===== src/rtl/rv_ctrl_pkg.sv =====
`default_nettype none
// +----------------------------------------------------------------------+
// | rv_ctrl_pkg : shared state, opcode and ALU encodings for the core      |
// | Revision    : 1.0                                                      |
// +----------------------------------------------------------------------+
package rv_ctrl_pkg;

  typedef enum logic [3:0] {
    S_FETCH    = 4'd0,
    S_DECODE   = 4'd1,
    S_MEMADR   = 4'd2,
    S_MEMREAD  = 4'd3,
    S_MEMWB    = 4'd4,
    S_MEMWRITE = 4'd5,
    S_EXECUTER = 4'd6,
    S_EXECUTEI = 4'd7,
    S_ALUWB    = 4'd8,
    S_BEQ      = 4'd9,
    S_JAL      = 4'd10
  } state_t;

  localparam logic [6:0] c_OP_LOAD  = 7'b0000011;
  localparam logic [6:0] c_OP_STORE = 7'b0100011;
  localparam logic [6:0] c_OP_RTYPE = 7'b0110011;
  localparam logic [6:0] c_OP_ITYPE = 7'b0010011;
  localparam logic [6:0] c_OP_JAL   = 7'b1101111;
  localparam logic [6:0] c_OP_BEQ   = 7'b1100011;

  localparam logic [1:0] c_ALUOP_ADD   = 2'b00;
  localparam logic [1:0] c_ALUOP_SUB   = 2'b01;
  localparam logic [1:0] c_ALUOP_FUNCT = 2'b10;

  localparam logic [2:0] c_ALU_ADD = 3'b000;
  localparam logic [2:0] c_ALU_SUB = 3'b001;
  localparam logic [2:0] c_ALU_AND = 3'b010;
  localparam logic [2:0] c_ALU_OR  = 3'b011;
  localparam logic [2:0] c_ALU_SLT = 3'b101;

  function automatic logic is_known_op(input logic [6:0] op);
    return op inside {c_OP_LOAD, c_OP_STORE, c_OP_RTYPE, c_OP_ITYPE, c_OP_JAL, c_OP_BEQ};
  endfunction

endpackage
`default_nettype wire


===== src/rtl/alu_decoder.sv =====
`default_nettype none
// +----------------------------------------------------------------------+
// | alu_decoder : maps ALUOp/funct fields to an ALU operation (comb only)  |
// | Revision    : 1.0                                                      |
// +----------------------------------------------------------------------+
module alu_decoder
  import rv_ctrl_pkg::*;
(
  input  logic [1:0] i_alu_op,
  input  logic [2:0] i_funct3,
  input  logic       i_funct7b5,
  input  logic       i_op_b5,
  output logic [2:0] o_alu_control
);

  always_comb begin
    o_alu_control = c_ALU_ADD;
    case (i_alu_op)
      c_ALUOP_SUB: o_alu_control = c_ALU_SUB;
      c_ALUOP_FUNCT: begin
        case (i_funct3)
          // sub only for R-type; an I-type addi shares funct7b5 with its immediate
          3'b000:  o_alu_control = (i_funct7b5 & i_op_b5) ? c_ALU_SUB : c_ALU_ADD;
          3'b010:  o_alu_control = c_ALU_SLT;
          3'b110:  o_alu_control = c_ALU_OR;
          3'b111:  o_alu_control = c_ALU_AND;
          default: o_alu_control = c_ALU_ADD;
        endcase
      end
      default: o_alu_control = c_ALU_ADD;
    endcase
  end

endmodule
`default_nettype wire


===== src/rtl/mc_control.sv =====
`default_nettype none
// +----------------------------------------------------------------------+
// | mc_control : multicycle RISC-V controller FSM with retired-instr count |
// | Revision   : 1.0                                                       |
// +----------------------------------------------------------------------+
module mc_control
  import rv_ctrl_pkg::*;
(
  input  logic        clk,
  input  logic        reset,
  input  logic [6:0]  op,
  input  logic [2:0]  funct3,
  input  logic        funct7b5,
  input  logic        Zero,
  output logic        PCWrite,
  output logic        AdrSrc,
  output logic        MemWrite,
  output logic        IRWrite,
  output logic        RegWrite,
  output logic [1:0]  ResultSrc,
  output logic [1:0]  ALUSrcA,
  output logic [1:0]  ALUSrcB,
  output logic [2:0]  ALUControl,
  output logic [1:0]  ImmSrc,
  output logic        illegal_op,
  output logic [31:0] instret,
  output logic [3:0]  state
);

  state_t      r_state;
  state_t      w_next_state;
  logic [31:0] r_instret;
  logic        w_pc_update;
  logic        w_branch;
  logic        w_irwrite;
  logic        w_regwrite;
  logic        w_memwrite;
  logic        w_retire;
  logic [1:0]  w_alu_op;

  always_ff @(posedge clk or negedge reset) begin
    if (!reset) r_state <= S_FETCH;
    else        r_state <= w_next_state;
  end

  always_comb begin
    w_next_state = S_FETCH;
    case (r_state)
      S_FETCH: w_next_state = S_DECODE;
      S_DECODE: begin
        case (op)
          c_OP_LOAD, c_OP_STORE: w_next_state = S_MEMADR;
          c_OP_RTYPE:            w_next_state = S_EXECUTER;
          c_OP_ITYPE:            w_next_state = S_EXECUTEI;
          c_OP_JAL:              w_next_state = S_JAL;
          c_OP_BEQ:              w_next_state = S_BEQ;
          default:               w_next_state = S_FETCH;
        endcase
      end
      S_MEMADR:                      w_next_state = (op == c_OP_LOAD) ? S_MEMREAD : S_MEMWRITE;
      S_MEMREAD:                     w_next_state = S_MEMWB;
      S_EXECUTER, S_EXECUTEI, S_JAL: w_next_state = S_ALUWB;
      default:                       w_next_state = S_FETCH;
    endcase
  end

  always_comb begin
    w_pc_update = 1'b0;
    w_branch    = 1'b0;
    w_irwrite   = 1'b0;
    w_regwrite  = 1'b0;
    w_memwrite  = 1'b0;
    AdrSrc      = 1'b0;
    ResultSrc   = 2'b00;
    ALUSrcA     = 2'b00;
    ALUSrcB     = 2'b00;
    w_alu_op    = c_ALUOP_ADD;
    case (r_state)
      S_FETCH:    begin w_irwrite = 1'b1; ALUSrcB = 2'b10; ResultSrc = 2'b10; w_pc_update = 1'b1; end
      S_DECODE:   begin ALUSrcA = 2'b01; ALUSrcB = 2'b01; end
      S_MEMADR:   begin ALUSrcA = 2'b10; ALUSrcB = 2'b01; end
      S_MEMREAD:  AdrSrc = 1'b1;
      S_MEMWB:    begin ResultSrc = 2'b01; w_regwrite = 1'b1; end
      S_MEMWRITE: begin AdrSrc = 1'b1; w_memwrite = 1'b1; end
      S_EXECUTER: begin ALUSrcA = 2'b10; w_alu_op = c_ALUOP_FUNCT; end
      S_EXECUTEI: begin ALUSrcA = 2'b10; ALUSrcB = 2'b01; w_alu_op = c_ALUOP_FUNCT; end
      S_ALUWB:    w_regwrite = 1'b1;
      S_BEQ:      begin ALUSrcA = 2'b10; w_alu_op = c_ALUOP_SUB; w_branch = 1'b1; end
      S_JAL:      begin ALUSrcA = 2'b01; ALUSrcB = 2'b10; w_pc_update = 1'b1; end
      default:    ;
    endcase
  end

  always_comb begin
    case (op)
      c_OP_STORE: ImmSrc = 2'b01;
      c_OP_BEQ:   ImmSrc = 2'b10;
      c_OP_JAL:   ImmSrc = 2'b11;
      default:    ImmSrc = 2'b00;
    endcase
  end

  alu_decoder u_alu_decoder (
    .i_alu_op      (w_alu_op),
    .i_funct3      (funct3),
    .i_funct7b5    (funct7b5),
    .i_op_b5       (op[5]),
    .o_alu_control (ALUControl)
  );

  // Enables are gated by reset so nothing architectural changes while held in reset.
  assign PCWrite  = reset & (w_pc_update | (w_branch & Zero));
  assign IRWrite  = reset & w_irwrite;
  assign RegWrite = reset & w_regwrite;
  assign MemWrite = reset & w_memwrite;

  assign illegal_op = (r_state == S_DECODE) && !is_known_op(op);

  assign w_retire = r_state inside {S_MEMWB, S_MEMWRITE, S_ALUWB, S_BEQ};

  always_ff @(posedge clk or negedge reset) begin
    if (!reset)        r_instret <= 32'd0;
    else if (w_retire) r_instret <= r_instret + 32'd1;
  end

  assign instret = r_instret;
  assign state   = r_state;

endmodule
`default_nettype wire


===== config.mk =====
export PLATFORM = ihp-sg13g2
export DESIGN_NAME = mc_control
export DESIGN_NICKNAME = d
export VERILOG_FILES = /design/src/rtl/rv_ctrl_pkg.sv /design/src/rtl/alu_decoder.sv /design/src/rtl/mc_control.sv
export SDC_FILE = /design/constraint.sdc
export NUM_CORES = 1
export LEC_CHECK = 0
export BUFFER_PORTS_ARGS = -buffer_cell sg13g2_buf_2
export CORE_ASPECT_RATIO = 2
export CORE_UTILIZATION = 42
export CTS_BUF_LIST = sg13g2_buf_2
export CTS_CLUSTER_SIZE = 5
export DETAILED_ROUTE_END_ITERATION = 16
export PLACE_DENSITY = 0.67
export SKIP_CTS_REPAIR_TIMING = 1
export SYNTH_ARGS = -nofsm -noshare
export SYNTH_HDL_FRONTEND = slang
export SYNTH_SLANG_ARGS = --single-unit

===== constraint.sdc =====
create_clock -name clk -period 1.8 [get_ports clk]
set_clock_uncertainty 0.05 [all_clocks]
set_input_delay 0.45 -clock clk [delete_from_list [all_inputs] [get_ports clk]]
set_output_delay 0.45 -clock clk [all_outputs]
set_load 0.03 [all_outputs]

===== ihp-sg13g2_excerpts/config.mk =====
# Some lines of ihp-sg13g2/config.mk
# The design's config.mk overrides what is set with ?=.
export DONT_USE_CELLS += \
sg13g2_lgcp_1 \
sg13g2_sighold \
sg13g2_slgcp_1 \
sg13g2_dfrbp_2
export IO_PLACER_V ?= Metal2
export IO_PLACER_H ?= Metal3
export CORE_MARGIN ?= 17.5
export PLACE_DENSITY ?= 0.65
export MIN_ROUTING_LAYER    ?= Metal2
export MAX_ROUTING_LAYER    ?= Metal5

===== ihp-sg13g2_excerpts/tech.lef =====
# Some lines of ihp-sg13g2/lef/sg13g2_tech.lef
LAYER Metal1
  TYPE ROUTING ;
  DIRECTION HORIZONTAL ;
  PITCH 0.42 ;
  WIDTH 0.16 ;
END Metal1
LAYER Metal2
  TYPE ROUTING ;
  DIRECTION VERTICAL ;
  PITCH 0.48 ;
  WIDTH 0.20 ;
END Metal2
LAYER Metal3
  TYPE ROUTING ;
  DIRECTION HORIZONTAL ;
  PITCH 0.42 ;
  WIDTH 0.20 ;
END Metal3
LAYER Metal4
  TYPE ROUTING ;
  DIRECTION VERTICAL ;
  PITCH 0.48 ;
  WIDTH 0.20 ;
END Metal4
LAYER Metal5
  TYPE ROUTING ;
  DIRECTION HORIZONTAL ;
  PITCH 0.42 ;
  WIDTH 0.20 ;
END Metal5
# Some lines of ihp-sg13g2/lef/sg13g2_stdcell.lef
SITE CoreSite
  CLASS CORE ;
  SIZE 0.48 BY 3.78 ;
END CoreSite

===== ihp-sg13g2_excerpts/setRC.tcl =====
# Some lines of ihp-sg13g2/setRC.tcl
# Resistance in kohm and capacitance in pF, per um of wire. Final timing uses extracted values instead.
set_layer_rc -layer Metal2 -resistance 2.53519E-03 -capacitance 1.69121E-04
set_layer_rc -layer Metal3 -resistance 1.54329E-03 -capacitance 1.82832E-04
set_layer_rc -layer Metal4 -resistance 6.31424E-04 -capacitance 1.66454E-04
set_layer_rc -layer Metal5 -resistance 6.84051E-04 -capacitance 8.57431E-05
set_wire_rc -signal -resistance 2.07259E-03 -capacitance 1.73072E-04
set_wire_rc -clock -resistance 2.48603E-03 -capacitance 1.44812E-04

===== ihp-sg13g2_excerpts/cells.lib =====
/* Excerpt of the cell library that the flow read, with its values unchanged. Cells: for some kinds
   of gate, the type with the most instances after synthesis. Some cells of the worst setup path
   after layout are included. Some of that path's arcs have their delay table, in full. Further
   tables are examples, with their first few index points only. Everything else is left out. */
/* ihp-sg13g2/lib/sg13g2_stdcell_typ_1p20V_25C.lib */
library (sg13g2_stdcell_typ_1p20V_25C) {
  delay_model : table_lookup;
  capacitive_load_unit (1,pf);
  leakage_power_unit : "1pW";
  time_unit : "1ns";
  voltage_unit : "1V";
  nom_temperature : 25;
  nom_voltage : 1.2;
  operating_conditions (sg13g2_stdcell_typ_1p20V_25C) {
    process : 1;
    temperature : 25;
    voltage : 1.2;
  }
  lu_table_template (TIMING_DELAY_7x7ds1) {
    variable_1 : input_net_transition;
    variable_2 : total_output_net_capacitance;
  }
  power_lut_template (passive_POWER_7x1ds1) {
    variable_1 : input_transition_time;
  }
  cell (sg13g2_and2_1) {
    area : 9.072;
    cell_leakage_power : 137.61;
    pin (X) {
      direction : "output";
      function : "(A*B)";
      max_capacitance : 0.3;
    }
    pin (A) {
      direction : "input";
      capacitance : 0.00254256;
      rise_capacitance : 0.00254437;
      fall_capacitance : 0.00254074;
    }
    pin (B) {
      direction : "input";
      capacitance : 0.00253612;
      rise_capacitance : 0.0025895;
      fall_capacitance : 0.00248274;
    }
  }
  cell (sg13g2_buf_1) {
    area : 7.2576;
    pin (X) {
      direction : "output";
      function : "A";
      max_capacitance : 0.3;
      timing () {
        related_pin : "A";
        timing_sense : positive_unate;
        timing_type : combinational;
        cell_fall (TIMING_DELAY_7x7ds1) {
          index_1 ("0.0186, 0.0966, 0.174, 0.3294, 0.6408, 1.263, 2.5074");
          index_2 ("0.001, 0.0234, 0.039, 0.0648, 0.108, 0.18, 0.3");
          values ( \
            "0.0526983, 0.107891, 0.142774, 0.200168, 0.296146, 0.455843, 0.722237", \
            "0.0854813, 0.142136, 0.177085, 0.234525, 0.330515, 0.491617, 0.756459", \
            "0.105421, 0.163464, 0.198522, 0.256115, 0.352066, 0.511884, 0.778005", \
            "0.132725, 0.194589, 0.229552, 0.287209, 0.383192, 0.54323, 0.809102", \
            "0.16867, 0.237272, 0.27227, 0.32979, 0.425438, 0.585066, 0.851331", \
            "0.212305, 0.292907, 0.329177, 0.387075, 0.482603, 0.641712, 0.908017", \
            "0.262584, 0.362418, 0.402889, 0.463657, 0.559591, 0.719389, 0.985341" \
          );
        }
      }
    }
    pin (A) {
      direction : "input";
      capacitance : 0.00226339;
      rise_capacitance : 0.00229273;
      fall_capacitance : 0.00223405;
    }
  }
  cell (sg13g2_dfrbpq_1) {
    area : 48.9888;
    cell_leakage_power : 510.516;
    pin (Q) {
      direction : "output";
      function : "IQ";
      max_capacitance : 0.3;
    }
    pin (CLK) {
      direction : "input";
      capacitance : 0.00276968;
      rise_capacitance : 0.00296935;
      fall_capacitance : 0.00253673;
      internal_power () {
        rise_power (passive_POWER_7x1ds1) {
          index_1 ("0.0186, 0.0966, 0.174");
          values ( \
            "0.0110468, 0.0106605, 0.0106869" \
          );
        }
      }
    }
    pin (D) {
      direction : "input";
      capacitance : 0.00141962;
      rise_capacitance : 0.00140953;
      fall_capacitance : 0.00142972;
    }
    pin (RESET_B) {
      direction : "input";
      capacitance : 0.00508666;
      rise_capacitance : 0.00509659;
      fall_capacitance : 0.00507838;
    }
    ff (IQ,IQN) {
      clear : "RESET_B'";
      clocked_on : "CLK";
      next_state : "D";
    }
  }
  cell (sg13g2_nand3_1) {
    area : 9.072;
    cell_leakage_power : 87.1848;
    pin (Y) {
      direction : "output";
      function : "!(A*B*C)";
      max_capacitance : 0.3;
    }
    pin (A) {
      direction : "input";
      capacitance : 0.00287977;
      rise_capacitance : 0.00291574;
      fall_capacitance : 0.0028438;
    }
    pin (B) {
      direction : "input";
      capacitance : 0.00300949;
      rise_capacitance : 0.00311491;
      fall_capacitance : 0.00290407;
    }
    pin (C) {
      direction : "input";
      capacitance : 0.00297917;
      rise_capacitance : 0.00310025;
      fall_capacitance : 0.00285809;
    }
  }
  cell (sg13g2_nor2_1) {
    area : 7.2576;
    cell_leakage_power : 82.9235;
    pin (Y) {
      direction : "output";
      function : "!(A+B)";
      max_capacitance : 0.3;
    }
    pin (A) {
      direction : "input";
      capacitance : 0.00304068;
      rise_capacitance : 0.00301218;
      fall_capacitance : 0.00306918;
    }
    pin (B) {
      direction : "input";
      capacitance : 0.00291906;
      rise_capacitance : 0.00299277;
      fall_capacitance : 0.00284534;
    }
  }
  cell (sg13g2_nor3_1) {
    area : 9.072;
    pin (Y) {
      direction : "output";
      function : "!(A+B+C)";
      max_capacitance : 0.3;
      timing () {
        related_pin : "C";
        timing_sense : negative_unate;
        timing_type : combinational;
        cell_rise (TIMING_DELAY_7x7ds1) {
          index_1 ("0.0186, 0.0966, 0.174, 0.3294, 0.6408, 1.263, 2.5074");
          index_2 ("0.001, 0.0234, 0.039, 0.0648, 0.108, 0.18, 0.3");
          values ( \
            "0.05497, 0.255903, 0.392517, 0.618077, 0.995398, 1.62475, 2.67217", \
            "0.079928, 0.28532, 0.42247, 0.648649, 1.02742, 1.6559, 2.70405", \
            "0.0963977, 0.315647, 0.452484, 0.678887, 1.0568, 1.68655, 2.73439", \
            "0.11943, 0.375461, 0.516709, 0.74326, 1.12112, 1.75048, 2.79877", \
            "0.152682, 0.473243, 0.633798, 0.873176, 1.25466, 1.88333, 2.93113", \
            "0.200094, 0.611651, 0.809913, 1.09075, 1.50509, 2.14683, 3.19143", \
            "0.268871, 0.802406, 1.05985, 1.41127, 1.91209, 2.6306, 3.7215" \
          );
        }
      }
    }
    pin (A) {
      direction : "input";
      capacitance : 0.00301098;
      rise_capacitance : 0.00297013;
      fall_capacitance : 0.00305182;
    }
    pin (B) {
      direction : "input";
      capacitance : 0.00302226;
      rise_capacitance : 0.00301265;
      fall_capacitance : 0.00303188;
    }
    pin (C) {
      direction : "input";
      capacitance : 0.00289876;
      rise_capacitance : 0.00297618;
      fall_capacitance : 0.00282134;
    }
  }
  cell (sg13g2_o21ai_1) {
    area : 9.072;
    pin (Y) {
      direction : "output";
      function : "!((A1+A2)*B1)";
      max_capacitance : 0.3;
      timing () {
        related_pin : "A2";
        timing_sense : negative_unate;
        timing_type : combinational;
        cell_rise (TIMING_DELAY_7x7ds1) {
          index_1 ("0.0186, 0.0966, 0.174, 0.3294, 0.6408, 1.263, 2.5074");
          index_2 ("0.001, 0.0234, 0.039, 0.0648, 0.108, 0.18, 0.3");
          values ( \
            "0.0584838, 0.216364, 0.323736, 0.501108, 0.797254, 1.29094, 2.11355", \
            "0.0878974, 0.251992, 0.359716, 0.537206, 0.834034, 1.32767, 2.1505", \
            "0.108542, 0.286795, 0.394957, 0.572486, 0.869307, 1.3633, 2.186", \
            "0.138326, 0.351492, 0.466028, 0.646014, 0.942668, 1.43697, 2.25916", \
            "0.182284, 0.454787, 0.590403, 0.787454, 1.09313, 1.58775, 2.4096", \
            "0.246029, 0.602823, 0.773941, 1.01491, 1.36082, 1.8818, 2.7062", \
            "0.341258, 0.812032, 1.03885, 1.34698, 1.78162, 2.39048, 3.28783" \
          );
        }
      }
    }
    pin (A1) {
      direction : "input";
      capacitance : 0.00337155;
      rise_capacitance : 0.00346418;
      fall_capacitance : 0.00327892;
    }
    pin (A2) {
      direction : "input";
      capacitance : 0.0033406;
      rise_capacitance : 0.00352754;
      fall_capacitance : 0.00315366;
    }
    pin (B1) {
      direction : "input";
      capacitance : 0.00320963;
      rise_capacitance : 0.00329962;
      fall_capacitance : 0.00311964;
    }
  }
  cell (sg13g2_xnor2_1) {
    area : 14.5152;
    cell_leakage_power : 194.767;
    pin (Y) {
      direction : "output";
      function : "!(A^B)";
      max_capacitance : 0.3;
    }
    pin (A) {
      direction : "input";
      capacitance : 0.00562179;
      rise_capacitance : 0.00565498;
      fall_capacitance : 0.0055886;
    }
    pin (B) {
      direction : "input";
      capacitance : 0.00508831;
      rise_capacitance : 0.00510961;
      fall_capacitance : 0.00506701;
    }
  }
}

Use of the excerpt's cells after synthesis.
Instances and area: dfrbpq_1 (count 36, area of all instances 1763.6 um2); xnor2_1 (count 24, area of all instances 348.4 um2); nand3_1 (count 18, area of all instances 163.3 um2); nor2_1 (count 12, area of all instances 87.1 um2); nor3_1 (count 11, area of all instances 99.8 um2); and2_1 (count 10, area of all instances 90.7 um2); o21ai_1 (count 5, area of all instances 45.4 um2); buf_1 (count 4, area of all instances 29.0 um2); types not in the excerpt (20) (count 92, area of all instances 1092.2 um2); total (count 212, area of all instances 3719.4 um2).

Worst setup path after layout, arc by arc. Extracted parasitics: loads include the wires, and delays are computed at the effective capacitance, not at the whole load.

Path type: register to output. Clock arrival at the launching flip-flop: 0.2407 ns.

Arcs: dfrbpq_1 (timing arc CLK to Q, transitions rise to fall, input wire delay 0.0000 ns, input slew 0.0577 ns, load capacitance 0.0263 pF, cell delay 0.2344 ns, arrival at the output 0.4751 ns); buf_1 (timing arc A to X, transitions fall to fall, input wire delay 0.0003 ns, input slew 0.0865 ns, load capacitance 0.0145 pF, cell delay 0.1152 ns, arrival at the output 0.5906 ns); buf_1 (timing arc A to X, transitions fall to fall, input wire delay 0.0002 ns, input slew 0.0544 ns, load capacitance 0.0299 pF, cell delay 0.1378 ns, arrival at the output 0.7286 ns); o21ai_1 (timing arc A2 to Y, transitions fall to rise, input wire delay 0.0001 ns, input slew 0.0983 ns, load capacitance 0.0045 pF, cell delay 0.1137 ns, arrival at the output 0.8425 ns); a22oi_1 (timing arc B1 to Y, transitions rise to fall, input wire delay 0.0000 ns, input slew 0.0892 ns, load capacitance 0.0037 pF, cell delay 0.0751 ns, arrival at the output 0.9176 ns); nor3_1 (timing arc C to Y, transitions fall to rise, input wire delay 0.0000 ns, input slew 0.0701 ns, load capacitance 0.0034 pF, cell delay 0.0935 ns, arrival at the output 1.0111 ns); buf_2 (timing arc A to X, transitions rise to rise, input wire delay 0.0000 ns, input slew 0.0899 ns, load capacitance 0.0357 pF, cell delay 0.1438 ns, arrival at the output 1.1549 ns).

Arrival time: 1.1555 ns. Data required time: 1.3000 ns. Setup slack: 0.1445 ns.

==> impl_results.md <==
- Top Usage Layer GRT: Metal2
- Final setup viols: 0
- CP Max Fanout: 8
- PortBufs: 66
- Cell area power density: 409.6 mW/mm^2
- # IOs: between 60 and 70
- Top_reg_cell synth: dfrbpq_1
- Post-route setup slack: between 100 and 150 ps
- Root Buffer: buf_2
- Leak: ~0.27 uW
- Metal2 GRT Util: between 10% and 20%
- Final instance area: between 0.004 and 0.005 mm^2
- Share of cells above drive strength 1: between 20% and 30%
- Antenna cell count: 0
- Post-synthesis sequential area ratio: approximately 47%
- Per-cell routed wire length: around 26 um
- Seq cells post-synth: 36
- Highest ir drop seen on vdd: approximately 2.9 mV
- Pins Over Slew Limit: 0
- GPL Wtd Cong: roughly 0.56
- Worst-margin pin slew: 411.2 ps
- 1st-iter DRT viols: approximately 170
- Status: complete, no violations
- Avg Synthesized Cell Area: ~18 um^2
- DRT antenna net count: 0
- Layout Cells excl Fill: 300
- Period Utilization, post-route: between 90% and 100%
- CTS tree: built
- Grt ovf: 0
- Rows: 34
- Max-fanout violation count: 0
- Routed vias/inst: roughly 6.0
- Synth cell types: 28
- Compound-gate portion of the synthesized area: 4.340%
- Layout area overhead: 19.27%
- Full die area: around 0.017 mm^2
- Simple-gate share of the synthesized area: between 20 and 30%
- DP Area: about 0.0043 mm^2
- Die H: about 170 um
- Post-DP HPWL: approximately 6300 um
- RSZ-0062 raised after global routing: false
- Total CTS buffers: 9
- Max_cap viols: 0
- Starting Density: between 40% and 50%
- Post-Route WL: between 7000 and 8000 um
- Routed vias: around 1.8k
- Total power: approximately 1800 uW
- Setup Slack @ Placement: 270.8 ps
- Clk buf depth: 2
- Core area: 0.008513 mm^2
- Most frequent cells in the layout: 76 x buf_2, 36 x dfrbpq_1, 24 x xnor2_1
- Warnings, synthesis: 1
- CP Launch Type: flop
- Htree depth: 3
- Fillers: 510
- Setup Crit Path Kind: flop to primary output
- GR Util Metal4: less than 1%
- Routing usage on Metal3: 8.377%
- DRC Markers: 0
- DRT Pass-1 Iters: 4
- Area of the mapped netlist: around 0.0037 mm^2
- Syn Inst Count: between 200 and 250
- Worst-Skew Late Latency: approximately 240 ps
- Largest family of logic cells by synthesized area: simple AND/OR/NAND/NOR gates
- Global-route wire length before repair: between 10000 and 15000 um
- Final hold violations: 0
- FMAX: 604.0 MHz
- Post-synthesis mux area share: 0%
- Crit end category: primary output
- TAP cells: 0
- HP Class: flop to flop
- Placed instance count: between 200 and 300
- Nets: approximately 310
- Die width: ~100 um
- Initial antenna violation count: 0
- Xor/xnor share of the synthesized area: between 10% and 20%
- CTS Sinks: 36
- Reg clk slew, reported paths: 60 ps
- Fin Setup TNS: 0 ps
- Syn_nets: roughly 230
- Data arrival, critical path: 1160 ps
- Number of global-route vias before repair: 1774
- Largest net degree at the start of global routing: 9
- Final Critical Period: 1656 ps
- Worst endpoint required time: ~1300 ps
- Commonest non-fill, non-tap cell in the layout: buf_2
- Max-Slew Margin vs Limit: between 80% and 90%
- Total global-route track usage: 6.551%
## cell usage after synthesis (4+ instances only)
library cell,number,area share [%]
and3_1,4,1.4
and2_1,10,2.4
nand2_1,11,2.1
nand3_1,18,4.4
buf_1,4,0.78
xnor2_1,24,9.4
and4_1,4,1.6
dfrbpq_1,36,47
a21oi_1,6,1.5
nor3_1,11,2.7
nand4_1,13,3.8
xor2_1,13,5.1
nor4_2,9,5.3
nor2_1,12,2.3
o21ai_1,5,1.2
inv_1,9,1.3
## cell type report
cell class | instances | area (um^2) | area share (%)
multi-input combinational | 156 | 1774 | 40.00
sequential | 36 | 1764 | 39.75
timing repair buffer | 86 | 745.7 | 16.81
clock buffer | 9 | 81.65 | 1.840
inverter | 9 | 48.99 | 1.104
clock inverter | 4 | 21.77 | 0.4908
## final timing paths
path                                  start     endpoint  slack (ps)  cells after the start
max in group asynchronous             reset  instret[26]         590                      4
worst max-delay path               state[3]      PCWrite         140                      6
worst max register to register   instret[0]  instret[24]         390                      5
worst min register to register  instret[31]  instret[31]         230                      1
min in group asynchronous             reset     state[3]         410                      1
worst min-delay path            instret[31]  instret[31]         230                      1
## sequential cells by signal, summed over array words and instances (netlist names)
signal   count
instret     32
state        4
## worst max-delay path, stage by stage, from the launching register on
cell and delay [ps]:
dfrbpq_1 230, buf_1 120, buf_1 140, o21ai_1 110
a22oi_1 80, nor3_1 90, buf_2 140
## layer usage
layer	wire length [um]	vias to the layer above
Metal1	-	942
Metal2	4580	809
Metal3	3005	45
Metal4	202	3
Metal5	12	-
## kinds of logic after synthesis
family                 after synthesis
buffers and inverters               20
AND/OR/NAND/NOR                    103
XOR/XNOR                            37
AO/OA/AOI/OAI                       16
flip-flops                          36
## stage by stage
| step | hold WS (ps) | util, % |
|---|---|---|
| floorplan | 296.8 | - |
| global placement | 216.4 | 50.90 |
| global route | 254.2 | 52.11 |
| CTS | 236.7 | 52.11 |
| finish | 229.5 | 52.11 |
| detailed placement | 218.9 | 50.90 |
## power breakdown
part	internal, uW	switching [uW]
logic	131	253
registers	1130	28.2
clock network	105	173
total	1360	454
Power figures use the tool's default switching activity.
